`src/rtl/mc_ctrl_fsm_v2.sv`:
```
// Multicycle MIPS-subset control FSM with memory wait states, watchdog FAULT and illegal-opcode flag.
// Optional ADDI decode is built when MC_CTRL_ADDI_EN is defined.
module mc_ctrl_fsm_v2 #(
    parameter int OP_W         = 6,
    parameter int MEM_WAIT_MAX = 15
) (
    input  logic            clk,
    input  logic            reset_n,
    input  logic [OP_W-1:0] op,
    input  logic            zero,
    input  logic            mem_ready,
    output logic            memread,
    output logic            memwrite,
    output logic            alusrca,
    output logic            memtoreg,
    output logic            iord,
    output logic            regwrite,
    output logic            regdst,
    output logic            irwrite,
    output logic [1:0]      pcsource,
    output logic [1:0]      alusrcb,
    output logic [1:0]      aluop,
    output logic            pcen,
    output logic            instr_done,
    output logic            illegal_op,
    output logic            fault,
    output logic [3:0]      state_o
);

    localparam logic [OP_W-1:0] OP_LB    = OP_W'(6'b100000);
    localparam logic [OP_W-1:0] OP_SB    = OP_W'(6'b101000);
    localparam logic [OP_W-1:0] OP_RTYPE = OP_W'(6'b000000);
    localparam logic [OP_W-1:0] OP_BEQ   = OP_W'(6'b000100);
    localparam logic [OP_W-1:0] OP_BNE   = OP_W'(6'b000101);
    localparam logic [OP_W-1:0] OP_J     = OP_W'(6'b000010);
`ifdef MC_CTRL_ADDI_EN
    localparam logic [OP_W-1:0] OP_ADDI  = OP_W'(6'b001000);
`endif

    // A zero-width counter is illegal, so a disabled watchdog still keeps one bit.
    localparam int CNT_W = (MEM_WAIT_MAX > 0) ? $clog2(MEM_WAIT_MAX + 1) : 1;
    localparam logic [CNT_W-1:0] CNT_MAX = CNT_W'(MEM_WAIT_MAX);

    typedef enum logic [3:0] {
        S_FAULT   = 4'b0000,
        S_FETCH   = 4'b0001,
        S_BNEEX   = 4'b0010,
        S_DECODE  = 4'b0101,
        S_MEMADR  = 4'b0110,
        S_LBRD    = 4'b0111,
        S_LBWR    = 4'b1000,
        S_SBWR    = 4'b1001,
        S_RTYPEEX = 4'b1010,
        S_RTYPEWR = 4'b1011,
        S_BEQEX   = 4'b1100,
        S_JEX     = 4'b1101
`ifdef MC_CTRL_ADDI_EN
        ,
        S_ADDIEX  = 4'b1110,
        S_ADDIWR  = 4'b1111
`endif
    } state_t;

    state_t           state;
    state_t           next_state;
    logic [CNT_W-1:0] wait_cnt;

    logic       memread_r, memwrite_r, alusrca_r, memtoreg_r, iord_r;
    logic       regwrite_r, regdst_r, irwrite_r;
    logic [1:0] pcsource_r, alusrcb_r, aluop_r;
    logic       pcwrite, pcwritecond, done_r, illegal_r, fault_r;
    logic       mem_wait, timeout, branch_taken;

    // Handshake: in FETCH/LBRD/SBWR the memory access is held until a cycle with
    // mem_ready=1; that cycle completes the access and the FSM advances on the next edge.
    assign mem_wait = (state == S_FETCH) || (state == S_LBRD) || (state == S_SBWR);
    assign timeout  = (MEM_WAIT_MAX > 0) && mem_wait && !mem_ready && (wait_cnt == CNT_MAX);

    always_ff @(posedge clk) begin
        if (!reset_n) begin
            state    <= S_FETCH;
            wait_cnt <= '0;
        end else begin
            state <= next_state;
            if (next_state != state) begin
                wait_cnt <= '0;
            end else if (mem_wait && !mem_ready && (wait_cnt != '1)) begin
                wait_cnt <= wait_cnt + CNT_W'(1);
            end
        end
    end

    always_comb begin
        next_state  = state;
        memread_r   = 1'b0;
        memwrite_r  = 1'b0;
        alusrca_r   = 1'b0;
        memtoreg_r  = 1'b0;
        iord_r      = 1'b0;
        regwrite_r  = 1'b0;
        regdst_r    = 1'b0;
        irwrite_r   = 1'b0;
        pcsource_r  = 2'b00;
        alusrcb_r   = 2'b00;
        aluop_r     = 2'b00;
        pcwrite     = 1'b0;
        pcwritecond = 1'b0;
        done_r      = 1'b0;
        illegal_r   = 1'b0;
        fault_r     = 1'b0;
        case (state)
            S_FETCH: begin
                memread_r = 1'b1;
                alusrcb_r = 2'b01;
                irwrite_r = mem_ready;
                pcwrite   = mem_ready;
                if (mem_ready) next_state = S_DECODE;
            end
            S_DECODE: begin
                alusrcb_r = 2'b11;
                case (op)
                    OP_LB, OP_SB: next_state = S_MEMADR;
                    OP_RTYPE:     next_state = S_RTYPEEX;
                    OP_BEQ:       next_state = S_BEQEX;
                    OP_BNE:       next_state = S_BNEEX;
                    OP_J:         next_state = S_JEX;
`ifdef MC_CTRL_ADDI_EN
                    OP_ADDI:      next_state = S_ADDIEX;
`endif
                    default: begin
                        next_state = S_FETCH;
                        illegal_r  = 1'b1;
                        done_r     = 1'b1;
                    end
                endcase
            end
            S_MEMADR: begin
                alusrca_r = 1'b1;
                alusrcb_r = 2'b10;
                if (op == OP_LB)      next_state = S_LBRD;
                else if (op == OP_SB) next_state = S_SBWR;
                else                  next_state = S_FETCH;
            end
            S_LBRD: begin
                memread_r = 1'b1;
                iord_r    = 1'b1;
                if (mem_ready) next_state = S_LBWR;
            end
            S_LBWR: begin
                regwrite_r = 1'b1;
                memtoreg_r = 1'b1;
                done_r     = 1'b1;
                next_state = S_FETCH;
            end
            S_SBWR: begin
                memwrite_r = 1'b1;
                iord_r     = 1'b1;
                if (mem_ready) begin
                    done_r     = 1'b1;
                    next_state = S_FETCH;
                end
            end
            S_RTYPEEX: begin
                alusrca_r  = 1'b1;
                aluop_r    = 2'b10;
                next_state = S_RTYPEWR;
            end
            S_RTYPEWR: begin
                regdst_r   = 1'b1;
                regwrite_r = 1'b1;
                done_r     = 1'b1;
                next_state = S_FETCH;
            end
            S_BEQEX, S_BNEEX: begin
                alusrca_r   = 1'b1;
                aluop_r     = 2'b01;
                pcsource_r  = 2'b01;
                pcwritecond = 1'b1;
                done_r      = 1'b1;
                next_state  = S_FETCH;
            end
            S_JEX: begin
                pcwrite    = 1'b1;
                pcsource_r = 2'b10;
                done_r     = 1'b1;
                next_state = S_FETCH;
            end
`ifdef MC_CTRL_ADDI_EN
            S_ADDIEX: begin
                alusrca_r  = 1'b1;
                alusrcb_r  = 2'b10;
                next_state = S_ADDIWR;
            end
            S_ADDIWR: begin
                regwrite_r = 1'b1;
                done_r     = 1'b1;
                next_state = S_FETCH;
            end
`endif
            S_FAULT: begin
                fault_r    = 1'b1;
                next_state = S_FAULT;
            end
            default: next_state = S_FETCH;
        endcase
        if (timeout) next_state = S_FAULT;
    end

    assign branch_taken = (state == S_BNEEX) ? ~zero : zero;

    // Outputs are held low during reset; state_o still shows the register.
    assign memread    = reset_n & memread_r;
    assign memwrite   = reset_n & memwrite_r;
    assign alusrca    = reset_n & alusrca_r;
    assign memtoreg   = reset_n & memtoreg_r;
    assign iord       = reset_n & iord_r;
    assign regwrite   = reset_n & regwrite_r;
    assign regdst     = reset_n & regdst_r;
    assign irwrite    = reset_n & irwrite_r;
    assign pcsource   = reset_n ? pcsource_r : 2'b00;
    assign alusrcb    = reset_n ? alusrcb_r : 2'b00;
    assign aluop      = reset_n ? aluop_r : 2'b00;
    assign pcen       = reset_n & (pcwrite | (pcwritecond & branch_taken));
    assign instr_done = reset_n & done_r;
    assign illegal_op = reset_n & illegal_r;
    assign fault      = reset_n & fault_r;
    assign state_o    = state;

endmodule
```
`config.mk`:
```
export PLATFORM = asap7
export DESIGN_NAME = mc_ctrl_fsm_v2
export DESIGN_NICKNAME = d
export VERILOG_FILES = /design/src/rtl/mc_ctrl_fsm_v2.sv
export SDC_FILE = /design/constraint.sdc
export NUM_CORES = 1
export LEC_CHECK = 0
export ABC_AREA = 1
export BUFFER_PORTS_ARGS = -buffer_cell BUFx2_ASAP7_75t_R
export CAP_MARGIN = 20
export CORE_MARGIN = 2
export CORE_UTILIZATION = 57
export CORNER = WC
export CTS_BUF_LIST = BUFx4_ASAP7_75t_R
export DETAILED_ROUTE_END_ITERATION = 6
export MAX_ROUTING_LAYER = M5
export PLACE_DENSITY_LB_ADDON = 0.08
export REMOVE_ABC_BUFFERS = 1
export SYNTH_ARGS = -nofsm -noshare
export SYNTH_HDL_FRONTEND = slang
export SYNTH_SLANG_ARGS = --single-unit
```
`constraint.sdc`:
```
# times in ps, capacitances in fF
create_clock -name clk -period 453 [get_ports clk]
set_input_delay 22.65 -clock clk [delete_from_list [all_inputs] [get_ports clk]]
set_output_delay 22.65 -clock clk [all_outputs]
set_load 1 [all_outputs]
```
Word-level counts from Yosys, hierarchy flattened:

Index checks and enable logic that the tools add are counted.

* flip-flop bits (word level): 8
* bits in latches: 0
* bits in writable memories: 0
* ROM bits: 0
* input bits: 10
* word-level logic and storage cells: 85
* memories: 0

* add/sub/neg operators: 1
* multiply operators: 0
* divide/modulo/power cells: 0
* $lt $le $gt $ge: 0
* equality and inequality tests: 19
* shift operators: 0
* mux-type cells: 30
* bitwise operators: 16
* reductions and logical operators: 17

Operators by type and width (number)
* == test 4 bit, second input constant: 7
* one-hot mux 4 bit (7 select lines): 1
* two-way mux 4 bit: 6
* one-hot mux 4 bit (5 select lines): 1
* two-way mux 1 bit: 14
* bitwise AND 1 bit: 13
* == test 4 x 3 -> 1 bit, second input constant: 3
* == test 6 x 3 -> 1 bit, second input constant: 2
* == test 6 bit, second input constant: 2
* OR reduction 2 bit: 6
* one-hot mux 2 bit (2 select lines): 2
* == test 6 x 2 -> 1 bit, second input constant: 1
* zero test 6 bit: 1
* two-way mux 2 bit: 3
* one-hot mux 2 bit (3 select lines): 1
* OR reduction 6 bit: 1
* OR reduction 5 bit: 1
* adder 4 x 1 -> 4 bit, second input constant: 1
* == test 4 x 1 -> 1 bit, second input constant: 1
* == test 4 x 2 -> 1 bit, second input constant: 1
* zero test 4 bit: 1
* != test 4 bit: 1
* != test 4 bit, second input constant: 1
* OR reduction 4 bit: 1
* 7 further kinds: 11

Logic depth before layout (Yosys ltp):

* word-level depth: 8
* depth in mapped cells: 12
* gate-level depth less buffers: 11

Worst setup path before layout:

Ideal clock, no wire load.

* path kind: register to register
* start: register state[1] (netlist: state_o[1])
* end: register wait_cnt[0]
* library setup time: 29.9 ps
* data arrival time: 400.9 ps
* setup slack: 22.1 ps
* cell stages (with the launch flop): 12
* path buffers: 0
* cells stage by stage: DFFHQNx1 -> INVx5 -> NOR2x2 -> NAND2x1 -> NAND2x1 -> OAI21x1 -> INVx1 -> NAND2x1 -> OAI21x1 -> NAND2x2 -> NAND2x2 -> NOR3x1

* cells in the longest elaborated chain, start to end: 8
* elaborated cells between the ends (all ways): 19

Ends and longest elaborated chain
* from (decl): line 64 `state_t state;`
* from (signal assigned): line 84 `state <= next_state;`
* == test 4 x 1 -> 1 bit or == test 4 x 3 -> 1 bit (tied branches): line 76, 111
* logical OR 1 bit (2 in series): line 76 `assign mem_wait = (state == S_FETCH) || (state == S_LBRD) || (state == S_SBWR);`
* logical AND 1 bit: line 77, 87
* logical AND 1 bit: line 77 `assign timeout = (MEM_WAIT_MAX > 0) && mem_wait && !mem_ready && (wait_cnt == CNT_MAX);`
* two-way mux 4 bit: line 206 `if (timeout) next_state = S_FAULT;`
* != test 4 bit: line 85 `if (next_state != state) begin`
* OR reduction 2 bit (no source line)
* to (signal assigned): line 88 `wait_cnt <= wait_cnt + CNT_W'(1);`
* to (decl): line 66 `logic [CNT_W-1:0] wait_cnt;`

Several ways; a longest one is shown, not always the timed one.
A chain may end at the register's enable or synchronous reset.

Worst setup path in the final report:

* start: register state[0] (netlist: state_o[0])
* end: output instr_done

* cells in the longest elaborated chain, start to end: 4
* elaborated cells between the ends (all ways): 10

Ends and longest elaborated chain
* == test 4 x 2 -> 1 bit or == test 4 bit (tied branches): line 111 `case (state)`
* OR reduction 5 bit (no source line)
* one-hot mux 1 bit (3 select lines) *: line 111
* bitwise AND 1 bit *: line 224 `assign instr_done = reset_n & done_r;`
* to (decl): line 24 `output logic instr_done,`

Every way passes the cells marked *; elsewhere a longest branch is shown, timed or not.

==> flow_metrics.env <==
export IMPL_clkSlewWorstSetupHoldPaths_ps=18
export IMPL_drv_slew=0
export IMPL_dr_first_iter_drc_count=9
export IMPL_cts_htree_levels=1
export IMPL_gr_usage_m4_pct=1.74
export IMPL_place_gp_congestion=0.548
export IMPL_post_synth_instance_area_um2=18.2
export IMPL_grt_max_degree=17
export IMPL_finalWorstSetupSlack_ps=-7.71
export IMPL_initial_core_util_pct=60.5
export IMPL_clock_tree_buffer_depth=2
export IMPL_global_route_usage_m3_pct=12.7
export IMPL_grt_setup_unrepaired="true"
export IMPL_regArea_um2=2.33
export IMPL_maxCapViolCount=0
export IMPL_postRouteAntennaNets=0
export IMPL_period_needed_ps=461
export IMPL_timing_hold_worst_class="in -> reg"
export IMPL_final_global_route_overflow_total=0
export IMPL_footprint_of_the_multi_input_gates_um2=13.9
export IMPL_tritoncts_num_buffers=3
export IMPL_nFillCells=150
export IMPL_gr_usage_all_layers_pct=7.38
export IMPL_status="complete, but fails checks"
export IMPL_fin_worst_hold_slack_ps=11.0
export IMPL_cts_sinks=8
export IMPL_timing_reg2reg_setup_slack_ps=5
export IMPL_die_y_um=9.65
export IMPL_route_vias_total=1497
export IMPL_number_of_hold_violations_in_the_final_report=0
export IMPL_cts_tree="done"
export IMPL_die_w_um=9.65
export IMPL_max_slew_margin_rel_pct=66.2
export IMPL_gr_max_usage_layer="M3"
export IMPL_detail_route_first_pass_iterations=2
export IMPL_die_area_um2=93.1
export IMPL_route_detailed_vias_per_inst=5.74
export IMPL_cts_root_buffer_cell="BUFx4_ASAP7_75t_R"
export IMPL_synth_area_top_cells="DFFHQNx1_ASAP7_75t_R 13%, NOR2x1_ASAP7_75t_R 13%, NAND2x1_ASAP7_75t_R 10%"
export IMPL_post_synth_num_cell_types=31
export IMPL_global_route_wire_length_before_repair_um=690
export IMPL_core_um2=30.0
export IMPL_postSynth_asyncResetShare_pct=0
export IMPL_mostFrequentLayoutCell="BUFx2_ASAP7_75t_R"
export IMPL_yosys_warnings=1
export IMPL_timing_critical_path_to_type="output pin"
export IMPL_drive_gt1_share_pct=48.0
export IMPL_synth_seq_cells=8
export IMPL_rows=20
export IMPL_irDropWorstVdd_v=0.00302
export IMPL_grt_pass1_vias=1483
export IMPL_pre_cts_slack_ps=4.72
export IMPL_postRouteWirelength_um=409
export IMPL_fin_nets=233
export IMPL_timing_critical_path_arrival_ps=438
export IMPL_ioPinCount=32
export IMPL_largest_fanout_on_the_critical_path=5
export IMPL_dp_hpwl_um=334
export IMPL_diodes=0
export IMPL_syn_area_per_cell_um2=0.112
export IMPL_synth_top_cell_area_share_pct=12.8
export IMPL_violations="setup timing"
export IMPL_tightest_slew_ps=108
export IMPL_final_period_util_pct=102
export IMPL_insertion_delay_to_the_later_sink_of_the_worst_skew_pair_ps=65
export IMPL_drc_errors=0
export IMPL_critical_path_class="reg -> out"
export IMPL_layout_stage_area_growth_over_the_synthesis_result_pct=32.6
export IMPL_routed_wire_length_per_instance_um=1.57
export IMPL_powerDensity_nw_per_um2=2670
export IMPL_p_leak_nw=343
export IMPL_clock_skew_final_ps=1.50
export IMPL_max_freq_mhz=2170
export IMPL_final_cell_mix="47 x BUFx2_ASAP7_75t_R, 26 x NOR2x1_ASAP7_75t_R, 17 x NAND2x1_ASAP7_75t_R"
export IMPL_ys_seq_area_share_pct=12.8
export IMPL_placement_io_buffers=31
export IMPL_setup_worst_path_start_class="flip-flop"
export IMPL_dominant_cell_type_by_area_after_synthesis="DFFHQNx1_ASAP7_75t_R"
export IMPL_total_of_endpoints_with_negative_setup_slack_in_the_final_report=2
export IMPL_critPathRequiredTime_ps=430
export IMPL_synthCells=162
export IMPL_postSynth_topFlopCell="DFFHQNx1_ASAP7_75t_R"
export IMPL_globalRoutem2Util_pct=11.6
[path summary, 6_finish.rpt]
kind	from	to	depth (start not counted)
max	state_o[0]$_SDFF_PN1_	instr_done	8
min	reset_n	state_o[0]$_SDFF_PN1_	2
max reg2reg	state_o[0]$_SDFF_PN1_	wait_cnt[1]$_SDFFE_PP0P_	11
min reg2reg	wait_cnt[3]$_SDFFE_PP0P_	wait_cnt[3]$_SDFFE_PP0P_	2
[kinds of logic after synthesis]
kind of cell           after synthesis  share of synthesized area, %
XOR/XNOR                             4                          3.53
flip-flops                           8                          12.8
buffers and inverters               30                          12.3
AO/OA/AOI/OAI                       29                          18.4
AND/OR/NAND/NOR                     91                          52.9
[flip-flops by register name (all words and copies together), names as in the netlist]
name	flops
state_o	4
wait_cnt	4
[through the flow]
stage	std cells	cell area (um^2)	power (mW)	TNS [ps]	utilization [%]
finish	261	24.1	0.0644	-12.4	80.3
global route	261	24.1	0.0669	-62.3	80.3
detailed placement	232	21.3	0.0455	0	70.8
global placement	232	21.3	0.0451	0	70.8
floorplan	156	17.3	0.0384	-42.3	-
CTS	261	24.0	0.0645	-0.556	79.8
[synth_stat cells, types with 3 or more instances]
| cell type | n |
|---|---|
| INVx1_ASAP7_75t_R | 17 |
| NOR3x1_ASAP7_75t_R | 5 |
| DFFHQNx1_ASAP7_75t_R | 8 |
| AND3x1_ASAP7_75t_R | 7 |
| OA21x2_ASAP7_75t_R | 3 |
| NAND2x2_ASAP7_75t_R | 5 |
| NOR2x2_ASAP7_75t_R | 6 |
| AO21x1_ASAP7_75t_R | 3 |
| NAND3x1_ASAP7_75t_R | 7 |
| BUFx2_ASAP7_75t_R | 3 |
| AND2x2_ASAP7_75t_R | 6 |
| AOI21x1_ASAP7_75t_R | 12 |
| NOR2x1_ASAP7_75t_R | 26 |
| OAI21x1_ASAP7_75t_R | 8 |
| OR3x1_ASAP7_75t_R | 3 |
| NAND2x1_ASAP7_75t_R | 21 |
[timing repair]
action	in CTS	in global routing
cloned	0	0
pin swaps	15	5
hold buffers	0	0
endpoints found under the setup margin	5	8
gates resized for setup	12	4
setup buffers	26	0
[area by class of cell]
type                       instances  share of cell area [%]
sequential                         8                    9.67
timing repair buffer              62                    20.7
clock buffer                       3                    1.27
multi-input combinational        124                    57.6
tap                               40                    4.84
inverter                          24                    5.86
[per-layer routing]
layer,routed length [um],up-vias
M1,-,632
M2,148,786
M3,212,69
M4,35,10
M5,12,0
M6,0,0
M7,0,-
[worst max-delay path: stages, from the launching register on]
cell	delay (ps)
DFFHQNx1_ASAP7_75t_R	97
BUFx3_ASAP7_75t_R	44
NOR2x2_ASAP7_75t_R	35
BUFx6f_ASAP7_75t_R	38
INVx2_ASAP7_75t_R	9
OA211x2_ASAP7_75t_R	46
OR3x1_ASAP7_75t_R	43
AO21x1_ASAP7_75t_R	33
BUFx3_ASAP7_75t_R	28
[where the power goes]
group | leakage [nW] | switching [mW] | total, mW | internal [mW]
Clock | 4.95 | 0.00501 | 0.0143 | 0.00925
Combinational | 316 | 0.0180 | 0.0322 | 0.0138
Sequential | 21.4 | 0.000539 | 0.0180 | 0.0174
Total | 343 | 0.0236 | 0.0644 | 0.0405
No activity file was read; power rests on OpenSTA's default activity.
